## src/rtl/stack_ctrl.sv

```systemverilog
// LIFO stack controller driving a dual-port stack memory; owns the stack pointer.
// Latency from accept edge: error 1 cycle, PUSH 2 cycles, POP/TOP 1+WAIT_CYC cycles.
// One command in flight; op_ready low until the result is taken (res_valid & res_ready).
// Optional feature macro: STACK_SECOND_EN adds res_second (entry below top) and drives mem_ind2.
module stack_ctrl #(
  parameter int N        = 1024,
  parameter int M        = 32,
  parameter int IND_SIZE = $clog2(N),
  parameter int WAIT_CYC = 1
) (
  input  logic                clock,
  input  logic                reset_n,
  input  logic                op_valid,
  output logic                op_ready,
  input  logic [1:0]          op_code,
  input  logic [M-1:0]        op_data,
  output logic                res_valid,
  input  logic                res_ready,
  output logic [M-1:0]        res_data,
  output logic                res_err,
  output logic [IND_SIZE:0]   count,
  output logic                full,
  output logic                empty,
`ifdef STACK_SECOND_EN
  output logic [M-1:0]        res_second,
`endif
  output logic [M-1:0]        mem_in,
  output logic [IND_SIZE-1:0] mem_ind1,
  output logic [IND_SIZE-1:0] mem_ind2,
  output logic                mem_beta,
  input  logic [M-1:0]        mem_out1,
  input  logic [M-1:0]        mem_out2
);

  localparam int WW = (WAIT_CYC > 1) ? $clog2(WAIT_CYC) : 1;
  localparam logic [IND_SIZE:0] FULL_CNT = (IND_SIZE+1)'(N);
  localparam logic [1:0] OP_PUSH = 2'b00;
  localparam logic [1:0] OP_POP  = 2'b01;

  typedef enum logic [1:0] {IDLE, WRITE, READ, RESP} state_t;

  state_t              state_q;
  logic [IND_SIZE:0]   count_q, count_d;
  logic                full_q, empty_q;
  logic                op_ready_q, res_valid_q, res_err_q, mem_beta_q;
  logic [M-1:0]        res_data_q, mem_in_q;
  logic [IND_SIZE-1:0] mem_ind1_q;
  logic                pop_q;
  logic [WW-1:0]       wait_q;
  logic                read_last;
  logic [IND_SIZE-1:0] ind_top;

  // Last READ cycle: memory outputs have had WAIT_CYC cycles to settle.
  assign read_last = (wait_q == WW'(WAIT_CYC - 1));
  // Address of the current top entry; wraps modulo the memory depth.
  assign ind_top   = count_q[IND_SIZE-1:0] - IND_SIZE'(1);

  // Next stack pointer: grows on the WRITE edge, shrinks on the final POP read edge.
  always_comb begin
    count_d = count_q;
    if (state_q == WRITE)
      count_d = count_q + (IND_SIZE+1)'(1);
    else if (state_q == READ && read_last && pop_q)
      count_d = count_q - (IND_SIZE+1)'(1);
  end

`ifdef STACK_SECOND_EN
  logic [IND_SIZE-1:0] mem_ind2_q;
  logic [M-1:0]        res_second_q;
  logic                second_ok_q;
  assign mem_ind2   = mem_ind2_q;
  assign res_second = res_second_q;

  // Second-from-top capture; the entry only exists when at least two were stacked at accept.
  always_ff @(posedge clock or negedge reset_n) begin
    if (!reset_n) begin
      mem_ind2_q   <= '0;
      res_second_q <= '0;
      second_ok_q  <= 1'b0;
    end else begin
      case (state_q)
        IDLE: if (op_valid && op_code != OP_PUSH && !empty_q) begin
          mem_ind2_q  <= ind_top - IND_SIZE'(1);
          second_ok_q <= (count_q >= (IND_SIZE+1)'(2));
        end else if (op_valid) begin
          res_second_q <= '0;
        end
        WRITE: res_second_q <= '0;
        READ:  if (read_last) res_second_q <= second_ok_q ? mem_out2 : '0;
        default: ;
      endcase
    end
  end
`else
  logic unused_mem_out2;
  assign unused_mem_out2 = ^mem_out2;
  assign mem_ind2        = '0;
`endif

  // Main sequencer: accepts a command, drives the memory pins, holds the result until taken.
  always_ff @(posedge clock or negedge reset_n) begin
    if (!reset_n) begin
      state_q     <= IDLE;
      count_q     <= '0;
      full_q      <= 1'b0;
      empty_q     <= 1'b1;
      op_ready_q  <= 1'b1;
      res_valid_q <= 1'b0;
      res_err_q   <= 1'b0;
      res_data_q  <= '0;
      mem_in_q    <= '0;
      mem_ind1_q  <= '0;
      mem_beta_q  <= 1'b0;
      pop_q       <= 1'b0;
      wait_q      <= '0;
    end else begin
      mem_beta_q <= 1'b0;
      count_q    <= count_d;
      full_q     <= (count_d == FULL_CNT);
      empty_q    <= (count_d == '0);
      case (state_q)
        IDLE: begin
          if (op_valid) begin
            op_ready_q <= 1'b0;
            if ((op_code == OP_PUSH) ? full_q : empty_q) begin
              state_q     <= RESP;
              res_valid_q <= 1'b1;
              res_err_q   <= 1'b1;
              res_data_q  <= '0;
            end else if (op_code == OP_PUSH) begin
              state_q    <= WRITE;
              mem_ind1_q <= count_q[IND_SIZE-1:0];
              mem_in_q   <= op_data;
              mem_beta_q <= 1'b1;
            end else begin
              state_q    <= READ;
              pop_q      <= (op_code == OP_POP);
              mem_ind1_q <= ind_top;
              wait_q     <= '0;
            end
          end
        end
        WRITE: begin
          state_q     <= RESP;
          res_valid_q <= 1'b1;
          res_err_q   <= 1'b0;
          res_data_q  <= mem_in_q;
        end
        READ: begin
          if (read_last) begin
            state_q     <= RESP;
            res_valid_q <= 1'b1;
            res_err_q   <= 1'b0;
            res_data_q  <= mem_out1;
          end else begin
            wait_q <= wait_q + WW'(1);
          end
        end
        default: begin
          if (res_ready) begin
            state_q     <= IDLE;
            res_valid_q <= 1'b0;
            op_ready_q  <= 1'b1;
          end
        end
      endcase
    end
  end

  assign op_ready  = op_ready_q;
  assign res_valid = res_valid_q;
  assign res_data  = res_data_q;
  assign res_err   = res_err_q;
  assign count     = count_q;
  assign full      = full_q;
  assign empty     = empty_q;
  assign mem_in    = mem_in_q;
  assign mem_ind1  = mem_ind1_q;
  assign mem_beta  = mem_beta_q;

endmodule
```

## config.mk

```make
export PLATFORM = asap7
export DESIGN_NAME = stack_ctrl
export DESIGN_NICKNAME = d
export VERILOG_FILES = /design/src/rtl/stack_ctrl.sv
export SDC_FILE = /design/constraint.sdc
export NUM_CORES = 1
export LEC_CHECK = 0
export ABC_AREA = 1
export BUFFER_PORTS_ARGS = -buffer_cell BUFx2_ASAP7_75t_R
export CAP_MARGIN = 15
export CORE_ASPECT_RATIO = 0.75
export CORE_MARGIN = 1.5
export CORE_UTILIZATION = 50
export CORNER = TC
export CTS_CLUSTER_SIZE = 8
export DETAILED_ROUTE_END_ITERATION = 6
export GPL_TIMING_DRIVEN = 0
export HOLD_SLACK_MARGIN = 10.0
export PLACE_DENSITY = 0.8
export SLEW_MARGIN = 10
export SYNTH_ARGS = -nofsm -noshare
export SYNTH_HDL_FRONTEND = slang
export SYNTH_SLANG_ARGS = --single-unit
```

## constraint.sdc

```tcl
# times in ps, capacitances in fF
create_clock -name clock -period 520 [get_ports clock]
set_clock_uncertainty 20 [all_clocks]
set_input_delay 26 -clock clock [delete_from_list [all_inputs] [get_ports clock]]
set_output_delay 26 -clock clock [all_outputs]
set_load 5 [all_outputs]
```

# Word-level counts from Yosys, hierarchy flattened
# Cells that the tools add are included.
# totals
reg_bits	95
latch_bits	0
mem_bits_rw	0
mem_bits_ro	0
in_bits	102
output_inout_bits	101
elab_cells	81
mem_count	0
# op_classes
addsub	4
n_mul	0
div_mod_pow	0
order_cmp	0
n_eq_ne	9
shifts	0
mux	33
bitwise_logic	4
reduce_logical	18
# ops
cell	n
32-bit 2-to-1 mux	3
32-bit one-hot mux with 3 select lines	1
11-bit 2-to-1 mux	2
4-bit AND reduction	5
1-bit 2-to-1 mux	16
11-bit by 1-bit adder with 11-bit output, second input constant	1
11-bit equality test, second input constant	1
11-bit zero test	1
11-bit by 1-bit subtractor with 11-bit output, second input constant	1
10-bit 2-to-1 mux	1
2-bit 2-to-1 mux	5
2-bit != test, second input constant	5
10-bit by 1-bit subtractor with 10-bit output, second input constant	1
3-bit AND reduction	3
1-bit one-hot mux with 3 select lines	2
2-bit one-hot mux with 3 select lines	1
2-bit by 1-bit equality test with 1-bit output, second input constant	2
2-bit zero test	2
1-bit inverter	4
1-bit one-hot mux with 2 select lines	2
2-bit nonzero test	2
4-bit nonzero test	1
3-bit nonzero test	1
2-bit equality test, second input constant	1
3 further kinds	4

# Depth between registers and ports, before layout
# Gate-level depths: netlist of run 1.
# depth
depth_word	6
mapped_depth	11
mapped_depth_nobuf	10

# Least setup slack after synthesis of run 1
# No wires, ideal clock.
# synth_path
path_type	reg-to-reg
startpoint	register state_q[1]
endpoint	register res_data_q[10], in the netlist res_data[10]
setup_time_ps	21.9
arrival_ps	257.6
required_ps	478.1
slack_ps	220.5
stages_incl_launch_ff	9
n_path_buf	2
synth_period_minus_slack_ps	299.5
cell_sequence	DFFASRHQNx1 > BUFx12f > OR3x2 > OA21x2 > OAI21x1 > NOR2x2 > BUFx12f > NOR2x1 > AO221x1
# synth_via
elab_chain_len	3
elab_cells_between_ends	9
classes_between	eq/ne (5); mux (1); reduce/logical (3)
# synth_lines
item	line_no	text
start, declared	42	state_t state_q;
start signal, assigned	103	state_q <= IDLE;
start signal, assigned	126	state_q <= RESP;
start signal, assigned	131	state_q <= WRITE;
2-bit equality test (tied with other cells)	121	case (state_q)
2-bit != test (no source line) or 3-bit nonzero test (tied branches)	--	
4-bit AND reduction (no source line)	--	
end signal, assigned	147	res_data_q <= mem_in_q;
end signal, assigned	154	res_data_q <= mem_out1;
end, declared	46	logic [M-1:0] res_data_q, mem_in_q;
# Several ways; a longest one is shown, not always the timed one.
# A chain may end at the register's enable or synchronous reset.

# Worst setup path in the final report of run 1
# layout_path
startpoint	register state_q[1]
endpoint	register res_data_q[20], in the netlist res_data[20]
# Same word-level chain as after synthesis.

==> results of run 1 <==
-- cell type report --
cell class / count / area, sq um
sequential: 94 / 35.6
timing repair buffer: 431 / 32.0
multi-input combinational: 283 / 30.7
fill: 611 / 29.1
inverter: 114 / 5.16
tie: 104 / 4.55
buffer: 37 / 3.83
tap: 76 / 2.22
clock buffer: 13 / 1.57
clock inverter: 3 / 0.292
-- state kept, by name, summed over array words and instances, names as in the netlist --
register and flops:
mem_in 32, res_data 32, count 11, mem_ind1 10, state_q 2, empty 1, full 1, mem_beta 1
op_ready 1, pop_q 1, res_err 1, res_valid 1
-- worst min-delay path, delay by kind of cell --
kind,cells,cell delay (ps)
compound gates,1,22
buf+inv,4,68
-- through the flow --
stage	setup WS [ps]	utilization [%]
floorplan	220	-
global placement	205	64.6
detailed placement	197	65.2
CTS	181	75.4
global route	157	80.0
finish	167	80.0
-- cell families (layout without fill, tap and decap cells) --
logic type	Yosys count	in the layout	share of synthesized area, %
AND/OR/NAND/NOR	154	154	20.7
buffers and inverters	151	598	11.9
AO/OA/AOI/OAI	121	121	18.3
flip-flops	94	94	47.2
XOR/XNOR	8	8	1.70
other	2	104	0.116
-- power groups by stage --
stage                     registers [W]  logic (W)  clock network [W]
after global routing           0.000453    0.00112           0.000140
after CTS                      0.000443    0.00102           0.000135
after floorplan                0.000440   0.000715                  0
final                          0.000449    0.00108           0.000136
after global placement         0.000448   0.000895                  0
after detailed placement       0.000449   0.000907                  0
-- worst paths after layout --
kind / from / endpoint / slack (ps) / depth (start not counted)
worst max register to register: state_q[1]$_DFFE_PN0P_ / res_data[20]$_DFFE_PN0P_ / 167 / 9
min in group asynchronous: reset_n / count[9]$_DFF_PN0_ / 13 / 5
max in group asynchronous: reset_n / op_ready$_DFFE_PN1P_ / 357 / 6
worst max-delay path: state_q[1]$_DFFE_PN0P_ / res_data[20]$_DFFE_PN0P_ / 167 / 9
worst min register to register: mem_ind1[4]$_DFFE_PN0P_ / mem_ind1[4]$_DFFE_PN0P_ / 38 / 1
worst min-delay path: mem_out1[17] / res_data[17]$_DFFE_PN0P_ / 11 / 5
-- routing by layer --
| metal | track usage (%) | wire length [um] | up-vias |
|---|---|---|---|
| M1 | - | - | 2646 |
| M7 | 0 | 7 | - |
| M3 | 22.1 | 1200 | 773 |
| M4 | 4.70 | 354 | 148 |
| M5 | 3.89 | 152 | 4 |
| M6 | 0 | 0 | 4 |
| M2 | 22.3 | 701 | 3850 |
-- cells in the final DEF (no fill, tap or decap), drive strengths merged, types with 2 or more instances in the layout --
| cell | synthesis | final |
|---|---|---|
| TIELO | 1 | 10 |
| NOR2 | 89 | 89 |
| NOR3 | 8 | 8 |
| OAI21 | 14 | 14 |
| TIEHI | 1 | 94 |
| INV | 114 | 117 |
| AO21 | 48 | 48 |
| AOI21 | 14 | 14 |
| AO221 | 32 | 32 |
| NAND2 | 28 | 28 |
| DFFASRHQN | 94 | 94 |
| AND3 | 7 | 7 |
| NAND3 | 8 | 8 |
| OAI22 | 3 | 3 |
| AND2 | 10 | 10 |
| OR3 | 3 | 3 |
| AO32 | 2 | 2 |
| AOI22 | 2 | 2 |
| OA21 | 4 | 4 |
| XOR2 | 8 | 8 |
| BUF | 37 | 481 |
==> run_results.csv, run 1 <==
group,metric,value,unit
run_status,status,"completed",
setup_path,worst_path_max_delay_cell,"DFFASRHQNx1",
job,maxCapViolCount,0,
placed_design,number_of_instances_in_the_placed_design,870,
global_routing,grt_pass1_wl,3.22,mm
power,switching_share,46.6,%
clock_tree,cts.root.buffer_cell,"BUFx4",
power,static-leakage-power,80.7,nW
global_routing,number_of_global_route_vias_before_repair,6329,
global_routing,grt_start_max_net_pins,41,
route,number_of_optimization_iterations_in_the_first_detailed_route_pass,4,
route,antenna_violating_nets_post_route,0,
clock_tree,cts-hold-fix-buffers,178,
sta,totalNegativeSetupSlack,0,ps
finish,final_area,116,sq um
floorplan,floorplan.io_pins,203,
yosys,synth.area.top_cells,"DFFASRHQNx1, NOR2x1, INVx1",
power,power.density,14300,nW/um^2
placed_design,routabilityCongestion,0.579,
sta,worst_slew_pin_slew,119,ps
sta,timing.final.hold_violations,0,
sta,timing.fmax,2.84,GHz
setup_path,cp_slowest_stage_delay,72,ps
floorplan,floorplan.core_area,145,sq um
route,via_count,7425,
clock_tree,post_cts_resize_count,0,
clock_tree,postCtsSetupRepairBufs,0,
route,post_drt_via_cell_ratio,6.43,
floorplan,fp.dieArea,234,sq um
clock_tree,clock_tree_from_tritoncts,"built",
clock_tree,cts-root-to-sink-buffers,2,
sta,timing.max_slew.rel_slack,62.8,%
power,power_frac_comb,64.9,%
placed_design,dp_hpwl,1.46,mm
sta,shortest_clock_period_the_worst_path_allows_after_layout,353,ps
clock_tree,numCtsBuffers,9,
clock_tree,clk-insertion-delay-late,68,ps
min_path,hold_path_class,"input pin to flop",
yosys,synth_top_area_cell,"DFFASRHQNx1",
setup_path,critical_path_arrival,384,ps
clock_tree,htree_num_levels,3,
yosys,synth_cell_types,38,
setup_path,critical_path_class,"flop to flop",
placed_design,post_dp_cell_area,94.6,sq um
sta,setup_repair_after_global_routing_missed_its_margin,"false",
yosys,postSynthCellCount,530,
route,totalWireLength,2.42,mm
setup_path,timing.critical_path.max_delay_family,"simple AND/OR/NAND/NOR gates",
route,detail_route.iter0.violations,216,
route,remaining_drc_errors,0,
yosys,synth_commonest_cells,"INVx1, DFFASRHQNx1, NOR2x1",
global_routing,groute.usage.overall,10.8,%
floorplan,rows,38,
finish,layout-area-overhead-vs-synth,53.8,%
yosys,synth.yosys.seq_area_share,47.2,%
finish,antenna-diode-count,0,
power,share_clk_of_total_power,8.2,%
setup_path,endpoint_kind,"flop",
yosys,synth.cell_area,75.5,sq um
yosys,synthesis.yosys.warnings,1,
yosys,synthesis.area_per_instance,0.142,sq um
floorplan,die_height,13.6,um
yosys,post-synth-top-count-cell,"INVx1",
global_routing,grt_overflow,0,
power,design_power_total,0.00166,W
clock_tree,clkSlewWorstSetupHoldPaths,30,ps
finish,finish.cell_count_without_fillers,1155,
sta,final.period_utilization,67.8,%
setup_path,worstPathBufferInverterCount,3,
finish,finalNetCount,1176,
yosys,synth_ff_type,"DFFASRHQNx1",
sta,setup_viol,0,
floorplan,start_util,52.0,%
yosys,ys_async_sr_fraction,100,%
setup_path,worstPathMaxFanout,10,
power,netSwitchingPower,0.000775,W
finish,post_route_cells_drive_above_1_share,48.7,%
power,cell_internal_pwr,0.000888,W
floorplan,die-width,17.2,um
setup_path,path_common_cell,"BUFx12f",
yosys,synth_top_area_share,47.2,%
power,pwr-share-seq,27.0,%
setup_path,cp_cell_sequence,"BUFx12f, OR3x2, OA21x2, OAI21x1, NOR2x2, BUFx12f, NOR2x1, AO221x1, BUFx2",
setup_path,required,551,ps
sta,timing.final.max_slew_violations,0,
sta,hold_ws,10.6,ps
clock_tree,tritoncts_num_sinks,94,
route,detail_route.wl_per_cell,2.09,um
power,vdd_drop_max,5730,uV
placed_design,io_buffers,160,
yosys,yosys_register_bits,94,
setup_path,timing.critical_path.from_type,"flop",
Power figures use the tool's default switching activity.
==> run 2: changes to the inputs <==
--- a/config.mk
+++ b/config.mk
@@ -5,7 +5,7 @@
 export SDC_FILE = /design/constraint.sdc
 export NUM_CORES = 1
 export LEC_CHECK = 0
-export ABC_AREA = 1
+export ABC_AREA = 0
 export BUFFER_PORTS_ARGS = -buffer_cell BUFx2_ASAP7_75t_R
 export CAP_MARGIN = 15
 export CORE_ASPECT_RATIO = 0.75
@@ -16,7 +16,7 @@
 export DETAILED_ROUTE_END_ITERATION = 6
 export GPL_TIMING_DRIVEN = 0
 export HOLD_SLACK_MARGIN = 10.0
-export PLACE_DENSITY = 0.8
+export PLACE_DENSITY = 0.81
 export SLEW_MARGIN = 10
 export SYNTH_ARGS = -nofsm -noshare
 export SYNTH_HDL_FRONTEND = slang
==> constraint.sdc (replaced) <==
# times in ps, capacitances in fF
create_clock -name clock -period 325 [get_ports clock]
set_clock_uncertainty 20 [all_clocks]
set_input_delay 16.25 -clock clock [delete_from_list [all_inputs] [get_ports clock]]
set_output_delay 16.25 -clock clock [all_outputs]
set_load 5 [all_outputs]
==> run 2 against run 1 <==
  * The flow now finishes with violations (negative setup slack)
  * Area after synthesis fell by 6.0%
  * First-iteration DRC count decreased by 23%
  * Hold slack better by 2.9 ps
  * Critical path depth fell by 2
  * Routed wire length decreased by 8.2%
  * Power up 35%
  * Design area fell by 6.6%
==> run_results.csv, run 2 <==
group,metric,value,unit
sta,timing.final.hold_violations,0,
sta,shortest_clock_period_the_worst_path_allows_after_layout,357,ps
yosys,postSynthCellCount,495,
floorplan,fp.dieArea,223,sq um
clock_tree,numCtsBuffers,9,
setup_path,cp_cell_sequence,"BUFx6f, OR4x1, OR5x1, OA31x2, XNOR2x1, AND5x1, AND4x2",
setup_path,endpoint_kind,"flop",
setup_path,critical_path_arrival,386,ps
setup_path,worst_path_max_delay_cell,"DFFASRHQNx1",
placed_design,dp_hpwl,1.38,mm
power,switching_share,42.9,%
global_routing,grt_pass1_wl,3.17,mm
route,totalWireLength,2.22,mm
min_path,worstHoldStart,"op_data[18]",
setup_path,rr_endpoint,"full$_DFF_PN0_",
sta,timing.final.max_slew_violations,0,
yosys,post-synth-top-count-cell,"INVx1",
power,netSwitchingPower,0.000962,W
sta,worst_slew_pin_slew,178,ps
finish,final_area,108,sq um
yosys,synth_compound_area_share,20.7,%
clock_tree,clkSlewWorstSetupHoldPaths,29,ps
clock_tree,clock_tree_from_tritoncts,"built",
job,maxCapViolCount,0,
run_status,violations,"negative setup slack",
floorplan,rows,37,
global_routing,grt_start_max_net_pins,37,
placed_design,dpl_worst_slack,-43.3,ps
finish,multiInputGateArea,27.7,sq um
clock_tree,htree_num_levels,3,
yosys,synthesis.area_per_instance,0.143,sq um
placed_design,io_buffers,160,
setup_path,timing.reg2reg.setup_slack,-32,ps
clock_tree,clk-insertion-delay-late,67,ps
floorplan,floorplan.io_pins,203,
finish,mostFrequentLayoutCells,"BUFx2, INVx1, DFFASRHQNx1, TIEHIx1, AO21x1",
yosys,synthesis.yosys.warnings,1,
sta,timing.max_slew.rel_slack,44.5,%
sta,final.period_utilization,110,%
floorplan,start_util,51.8,%
sta,setup_viol,3,
setup_path,cp_slowest_stage_delay,64,ps
sta,totalNegativeSetupSlack,-72.6,ps
power,power_frac_comb,64.4,%
clock_tree,cts-root-to-sink-buffers,2,
setup_path,critical_path_class,"flop to flop",
finish,final-seq-area,35.6,sq um
route,post_drt_via_cell_ratio,6.40,
setup_path,timing.rr.start,"count[3]$_DFF_PN0_",
min_path,hold_path_class,"input pin to flop",
route,number_of_optimization_iterations_in_the_first_detailed_route_pass,4,
run_status,status,"finished, violations left",
floorplan,die-width,16.8,um
min_path,min_path_cells,6,
placed_design,number_of_instances_in_the_placed_design,833,
route,remaining_drc_errors,0,
setup_path,cp-startpoint,"count[3]$_DFF_PN0_",
power,vdd_drop_max,6820,uV
finish,finish.cell_count_without_fillers,1075,
power,share_clk_of_total_power,8.5,%
setup_path,timing.critical_path.max_delay_family,"simple AND/OR/NAND/NOR gates",
yosys,post_synth_fa_ha_maj_area_fraction,0,%
floorplan,die_height,13.3,um
route,detail_route.wl_per_cell,2.06,um
clock_tree,tritoncts_num_sinks,94,
route,antenna_violating_nets_post_route,0,
yosys,synth.area.top_cells,"DFFASRHQNx1, AO221x1, OA21x2",
yosys,synth_top_area_cell,"DFFASRHQNx1",
power,power.density,20700,nW/um^2
yosys,synth.cell_area,70.9,sq um
setup_path,worstPathMaxFanout,3,
yosys,synth_simple_gate_area_share,13.7,%
finish,fillers,599,
global_routing,groute.usage.overall,10.9,%
yosys,synth_top_area_share,50.2,%
setup_path,timing.critical_path.from_type,"flop",
global_routing,number_of_global_route_vias_before_repair,6138,
floorplan,floorplan.core_area,137,sq um
clock_tree,cts.root.buffer_cell,"BUFx4",
yosys,ys_async_sr_fraction,100,%
yosys,main_combinational_cell_family_by_area_after_synthesis,"compound AO/OA/AOI/OAI gates",
setup_path,required,354,ps
route,via_count,6884,
min_path,worst_hold_path.endpoint,"mem_in[18]$_DFFE_PN0P_",
yosys,synth_xor_xnor_area_share,4.60,%
setup_path,worst-r2r-cell-count,7,
power,static-leakage-power,81.0,nW
finish,most_frequent_standard_cell_in_the_layout_excluding_fill_and_tap_cells,"BUFx2",
placed_design,routabilityCongestion,0.575,
power,pwr-share-seq,27.0,%
yosys,synth.yosys.seq_area_share,50.2,%
finish,post_route_cells_drive_above_1_share,56.4,%
power,cell_internal_pwr,0.00128,W
sta,final.setup.worst_slack,-31.6,ps
finish,antenna-diode-count,0,
sta,setup_repair_after_global_routing_missed_its_margin,"true",
finish,layout-area-overhead-vs-synth,52.8,%
yosys,yosys_register_bits,94,
yosys,synth_cell_types,34,
sta,timing.fmax,2.80,GHz
global_routing,grt_overflow,0,
route,detail_route.iter0.violations,166,
finish,finalNetCount,1099,
setup_path,worstPathBufferInverterCount,1,
yosys,synth_commonest_cells,"INVx1, DFFASRHQNx1, AO21x1",
placed_design,post_dp_cell_area,89.9,sq um
yosys,synth_ff_type,"DFFASRHQNx1",
-- run 2: cell types whose count changed in the layout (fill, tap and decap cells not counted), sizes merged, moves of 7 or more --
cell | previous run | this run
INV | 117 | 107
XOR2 | 8 | 0
OR2 | 0 | 8
BUF | 481 | 439
NAND3 | 8 | 0
NOR3 | 8 | 1
NOR2 | 89 | 14
NAND2 | 28 | 8
AND2 | 10 | 40
AOI21 | 14 | 2
OAI21 | 14 | 2
AND4 | 0 | 12
XNOR2 | 0 | 20
OA21 | 4 | 44
-- run 2: metal layers --
metal	GRT usage (%)	up-vias	wire length (um)
M1	-	2500	-
M2	24.3	3609	708
M3	21.9	673	1090
M4	4.03	100	310
M5	3.47	2	105
M6	0	0	0
M7	0	-	0
-- run 2: cell families (layout without fill, tap and decap cells) --
group,Yosys count,count (layout)
other,2,104
AO/OA/AOI/OAI,133,133
AND/OR/NAND/NOR,104,104
flip-flops,94,94
XOR/XNOR,20,20
buffers and inverters,142,546
-- run 2: worst max path at each step --
| stage | endpoint | slack, ps | cells past startpoint |
|---|---|---|---|
| floorplan | empty$_DFF_PN1_ | -22 | 7 |
| global placement | empty$_DFF_PN1_ | -41 | 7 |
| detailed placement | empty$_DFF_PN1_ | -43 | 7 |
| CTS | empty$_DFF_PN1_ | -30 | 7 |
| global route | empty$_DFF_PN1_ | -39 | 7 |
| finish | full$_DFF_PN0_ | -32 | 7 |
-- run 2: timing repair --
item	4_1_cts	5_1_grt
endpoints found under the setup margin	4	29
setup buffers	8	5
hold buffers	174	40
gates resized for setup	1	5
hold endpoints to repair	138	34
pin swaps	6	8
-- run 2: power groups by stage --
stage | Sequential, W | Combinational, W | Clock [W]
final | 0.000606 | 0.00144 | 0.000192
after global routing | 0.000613 | 0.00150 | 0.000201
after CTS | 0.000603 | 0.00139 | 0.000192
after detailed placement | 0.000614 | 0.00125 | 0
after global placement | 0.000612 | 0.00123 | 0
after floorplan | 0.000606 | 0.000977 | 0
-- run 2: through the flow --
stage / hold WS, ps / utilization [%] / total power [W]
after floorplan: -30.4 / - / 0.00158
after global placement: 12.3 / 65.1 / 0.00185
after detailed placement: 12.6 / 65.6 / 0.00186
after CTS: -32.0 / 76.6 / 0.00219
after global routing: 9.24 / 79.1 / 0.00231
final: 13.4 / 79.1 / 0.00224
-- run 2: final cells by class --
cell class	instances	area share, %
flip-flops and latches	94	32.9
repair buffers	389	26.9
multi-input cells	257	25.5
inverters	104	4.28
tie cells	104	4.20
plain buffers	38	2.77
well taps	74	1.99
clock buffers	12	1.24
clock inverters	3	0.215
-- run 2: worst register-to-register path: stages (launching register included) --
cell and delay, ps:
DFFASRHQNx1 64, BUFx6f 23, OR4x1 46, OR5x1 55, OA31x2 34, XNOR2x1 16
AND5x1 45, AND4x2 38
==> run 3: changes to the inputs <==
--- a/config.mk
+++ b/config.mk
@@ -5,18 +5,18 @@
 export SDC_FILE = /design/constraint.sdc
 export NUM_CORES = 1
 export LEC_CHECK = 0
-export ABC_AREA = 0
+export ABC_AREA = 1
 export BUFFER_PORTS_ARGS = -buffer_cell BUFx2_ASAP7_75t_R
 export CAP_MARGIN = 15
 export CORE_ASPECT_RATIO = 0.75
 export CORE_MARGIN = 1.5
-export CORE_UTILIZATION = 50
+export CORE_UTILIZATION = 52
 export CORNER = TC
 export CTS_CLUSTER_SIZE = 8
 export DETAILED_ROUTE_END_ITERATION = 6
 export GPL_TIMING_DRIVEN = 0
 export HOLD_SLACK_MARGIN = 10.0
-export PLACE_DENSITY = 0.81
+export PLACE_DENSITY = 0.82
 export SLEW_MARGIN = 10
 export SYNTH_ARGS = -nofsm -noshare
 export SYNTH_HDL_FRONTEND = slang
==> constraint.sdc (replaced) <==
# times in ps, capacitances in fF
create_clock -name clock -period 325 [get_ports clock]
set_clock_uncertainty 20 [all_clocks]
set_input_delay 0 -clock clock [delete_from_list [all_inputs] [get_ports clock]]
set_output_delay 0 -clock clock [all_outputs]
set_load 5 [all_outputs]
==> run 3 against run 2 <==
  * The run still ends with negative setup slack unresolved
  * Routed wire length grew 37%
  * Power grew 19%
  * Critical endpoint is now res_data[18]$_DFFE_PN0P_
  * Core utilization grew 7.3 points
==> run_results.csv, run 3 (synthesis gave the netlist of run 1 again) <==
group,metric,value,unit
floorplan,die-width,16.9,um
sta,hold_ws,13.1,ps
sta,setup_repair_after_global_routing_missed_its_margin,"true",
sta,totalNegativeSetupSlack,-68.8,ps
placed_design,routabilityCongestion,0.561,
sta,worst_slew_pin_slew,132,ps
floorplan,start_util,53.0,%
setup_path,worst-r2r-cell-count,9,
finish,most_frequent_standard_cell_in_the_layout_excluding_fill_and_tap_cells,"BUFx2",
global_routing,grt.m4_usage,3.96,%
global_routing,grt_start_max_net_pins,36,
route,totalWireLength,3.04,mm
finish,layout-area-overhead-vs-synth,63.2,%
sta,setup_viol,22,
global_routing,globalRoutem2Util,23.9,%
clock_tree,cts.root.buffer_cell,"BUFx4",
sta,timing.final.hold_violations,0,
placed_design,number_of_instances_in_the_placed_design,870,
sta,timing.final.max_slew_violations,0,
global_routing,grt_busiest_layer,"M2",
setup_path,critical_path_arrival,365,ps
finish,antenna-diode-count,0,
sta,final.period_utilization,103,%
setup_path,timing.rr.start,"state_q[1]$_DFFE_PN0P_",
global_routing,groute.usage.overall,11.4,%
route,antenna_violating_nets_post_route,0,
floorplan,fp.dieArea,227,sq um
finish,fillers,481,
sta,shortest_clock_period_the_worst_path_allows_after_layout,336,ps
finish,final_area,123,sq um
clock_tree,clk-insertion-delay-late,69,ps
setup_path,timing.critical_path.from_type,"flop",
clock_tree,clock_tree_from_tritoncts,"built",
floorplan,rows,38,
clock_tree,clkSlewWorstSetupHoldPaths,32,ps
finish,finalNetCount,1269,
setup_path,critical_path_class,"flop to flop",
route,remaining_drc_errors,0,
floorplan,floorplan.core_area,142,sq um
setup_path,worstPathMaxFanout,10,
global_routing,grt_overflow,0,
power,vdd_drop_max,7720,uV
sta,timing.fmax,2.98,GHz
route,via_count,8375,
power,static-leakage-power,88.0,nW
min_path,hold_path_class,"input pin to flop",
clock_tree,htree_num_levels,3,
setup_path,critPathCapture,"res_data[18]$_DFFE_PN0P_",
route,post_drt_via_cell_ratio,6.71,
clock_tree,cts-root-to-sink-buffers,2,
setup_path,rr_endpoint,"res_data[18]$_DFFE_PN0P_",
global_routing,gr-usage-m3,23.5,%
placed_design,dp_hpwl,1.45,mm
power,power.density,21600,nW/um^2
floorplan,die_height,13.4,um
finish,post_route_cells_drive_above_1_share,52.8,%
clock_tree,numCtsBuffers,9,
route,detail_route.iter0.violations,216,
setup_path,cp-startpoint,"state_q[1]$_DFFE_PN0P_",
finish,finish.cell_count_without_fillers,1248,
placed_design,io_buffers,160,
floorplan,floorplan.io_pins,203,
global_routing,grt_pass1_wl,3.30,mm
placed_design,post_dp_cell_area,94.5,sq um
route,detail_route.wl_per_cell,2.44,um
setup_path,endpoint_kind,"flop",
global_routing,number_of_global_route_vias_before_repair,6485,
setup_path,required,355,ps
route,number_of_optimization_iterations_in_the_first_detailed_route_pass,5,
finish,final_core_utilization,86.5,%
sta,timing.max_slew.rel_slack,58.6,%
sta,final.setup.worst_slack,-10.7,ps
run_status,violations,"negative setup slack",
job,maxCapViolCount,0,
clock_tree,tritoncts_num_sinks,94,
setup_path,timing.reg2reg.setup_slack,-11,ps
run_status,status,"finished, violations left",
finish,mostFrequentLayoutCells,"BUFx2, INVx1, DFFASRHQNx1, TIEHIx1, NOR2x1",
[run 3: changes by cell type in the layout (fill, tap and decap cells not counted), moves of 6 or more]
cell and delta:
BUFx2 +121, NOR2x1 +72, OA21x2 -40, AND2x2 -31, XNOR2x2 -16, NAND2x1 +15, AOI21x1 +12, OAI21x1 +12
AND4x1 -10, INVx1 +10, OR2x2 -8, XOR2x2 +8, NAND3x1 +7, OR3x1 -6
[run 3: worst max-delay path, stage by stage (launching register included)]
cell and delay (ps):
DFFASRHQNx1 68, BUFx12 35, OR3x2 37, OA21x2 23
OAI21x1 15, NOR2x2 27, BUFx6f 25, BUFx12f 20
NOR2x1 13, AO221x1 27
[run 3: report_power, final]
part / leakage (nW) / internal [W] / switching [W] / total [W]
registers: 16.4 / 0.000588 / 0.000139 / 0.000727
logic: 69.1 / 0.000692 / 0.00101 / 0.00171
clock network: 2.54 / 0.000104 / 0.000127 / 0.000230
[run 3: cell type report]
type,instances,area (sq um),area share [%]
timing repair buffer,524,39.0,31.7
sequential,94,35.6,28.9
multi-input combinational,283,30.7,25.0
inverter,114,5.16,4.19
tie,104,4.55,3.69
buffer,37,3.83,3.11
tap,76,2.22,1.80
clock buffer,13,1.71,1.39
clock inverter,3,0.262,0.213
[run 3: worst min path at each step]
stage | depth (start not counted) | to | from
after floorplan | 0 | empty$_DFF_PN1_ | reset_n
final | 7 | mem_in[0]$_DFFE_PN0P_ | op_data[0]
after detailed placement | 1 | res_data[5]$_DFFE_PN0P_ | reset_n
after global routing | 7 | mem_in[0]$_DFFE_PN0P_ | op_data[0]
after global placement | 2 | mem_in[27]$_DFFE_PN0P_ | op_data[27]
after CTS | 4 | mem_in[21]$_DFFE_PN0P_ | op_data[21]
[run 3: layer usage]
metal / part of all wire (%) / wire length, um
M2: 24 / 741
M3: 53 / 1620
M4: 14 / 422
M5: 8.4 / 255
M6: 0 / 0
M7: 0.16 / 5
[run 3: what timing repair did]
| item | 4_1_cts | 5_1_grt |
|---|---|---|
| endpoints found under the setup margin | 0 | 31 |
| endpoints found under the hold margin | 170 | 61 |
| setup buffers | 0 | 12 |
| hold buffers | 178 | 171 |
| gates resized for setup | 0 | 4 |
[run 3: metrics by stage]
stage,setup WS (ps),power (W)
finish,-10.7,0.00266
global route,-14.9,0.00272
CTS,1.25,0.00246
detailed placement,4.57,0.00217
global placement,10.7,0.00215
floorplan,25.5,0.00185
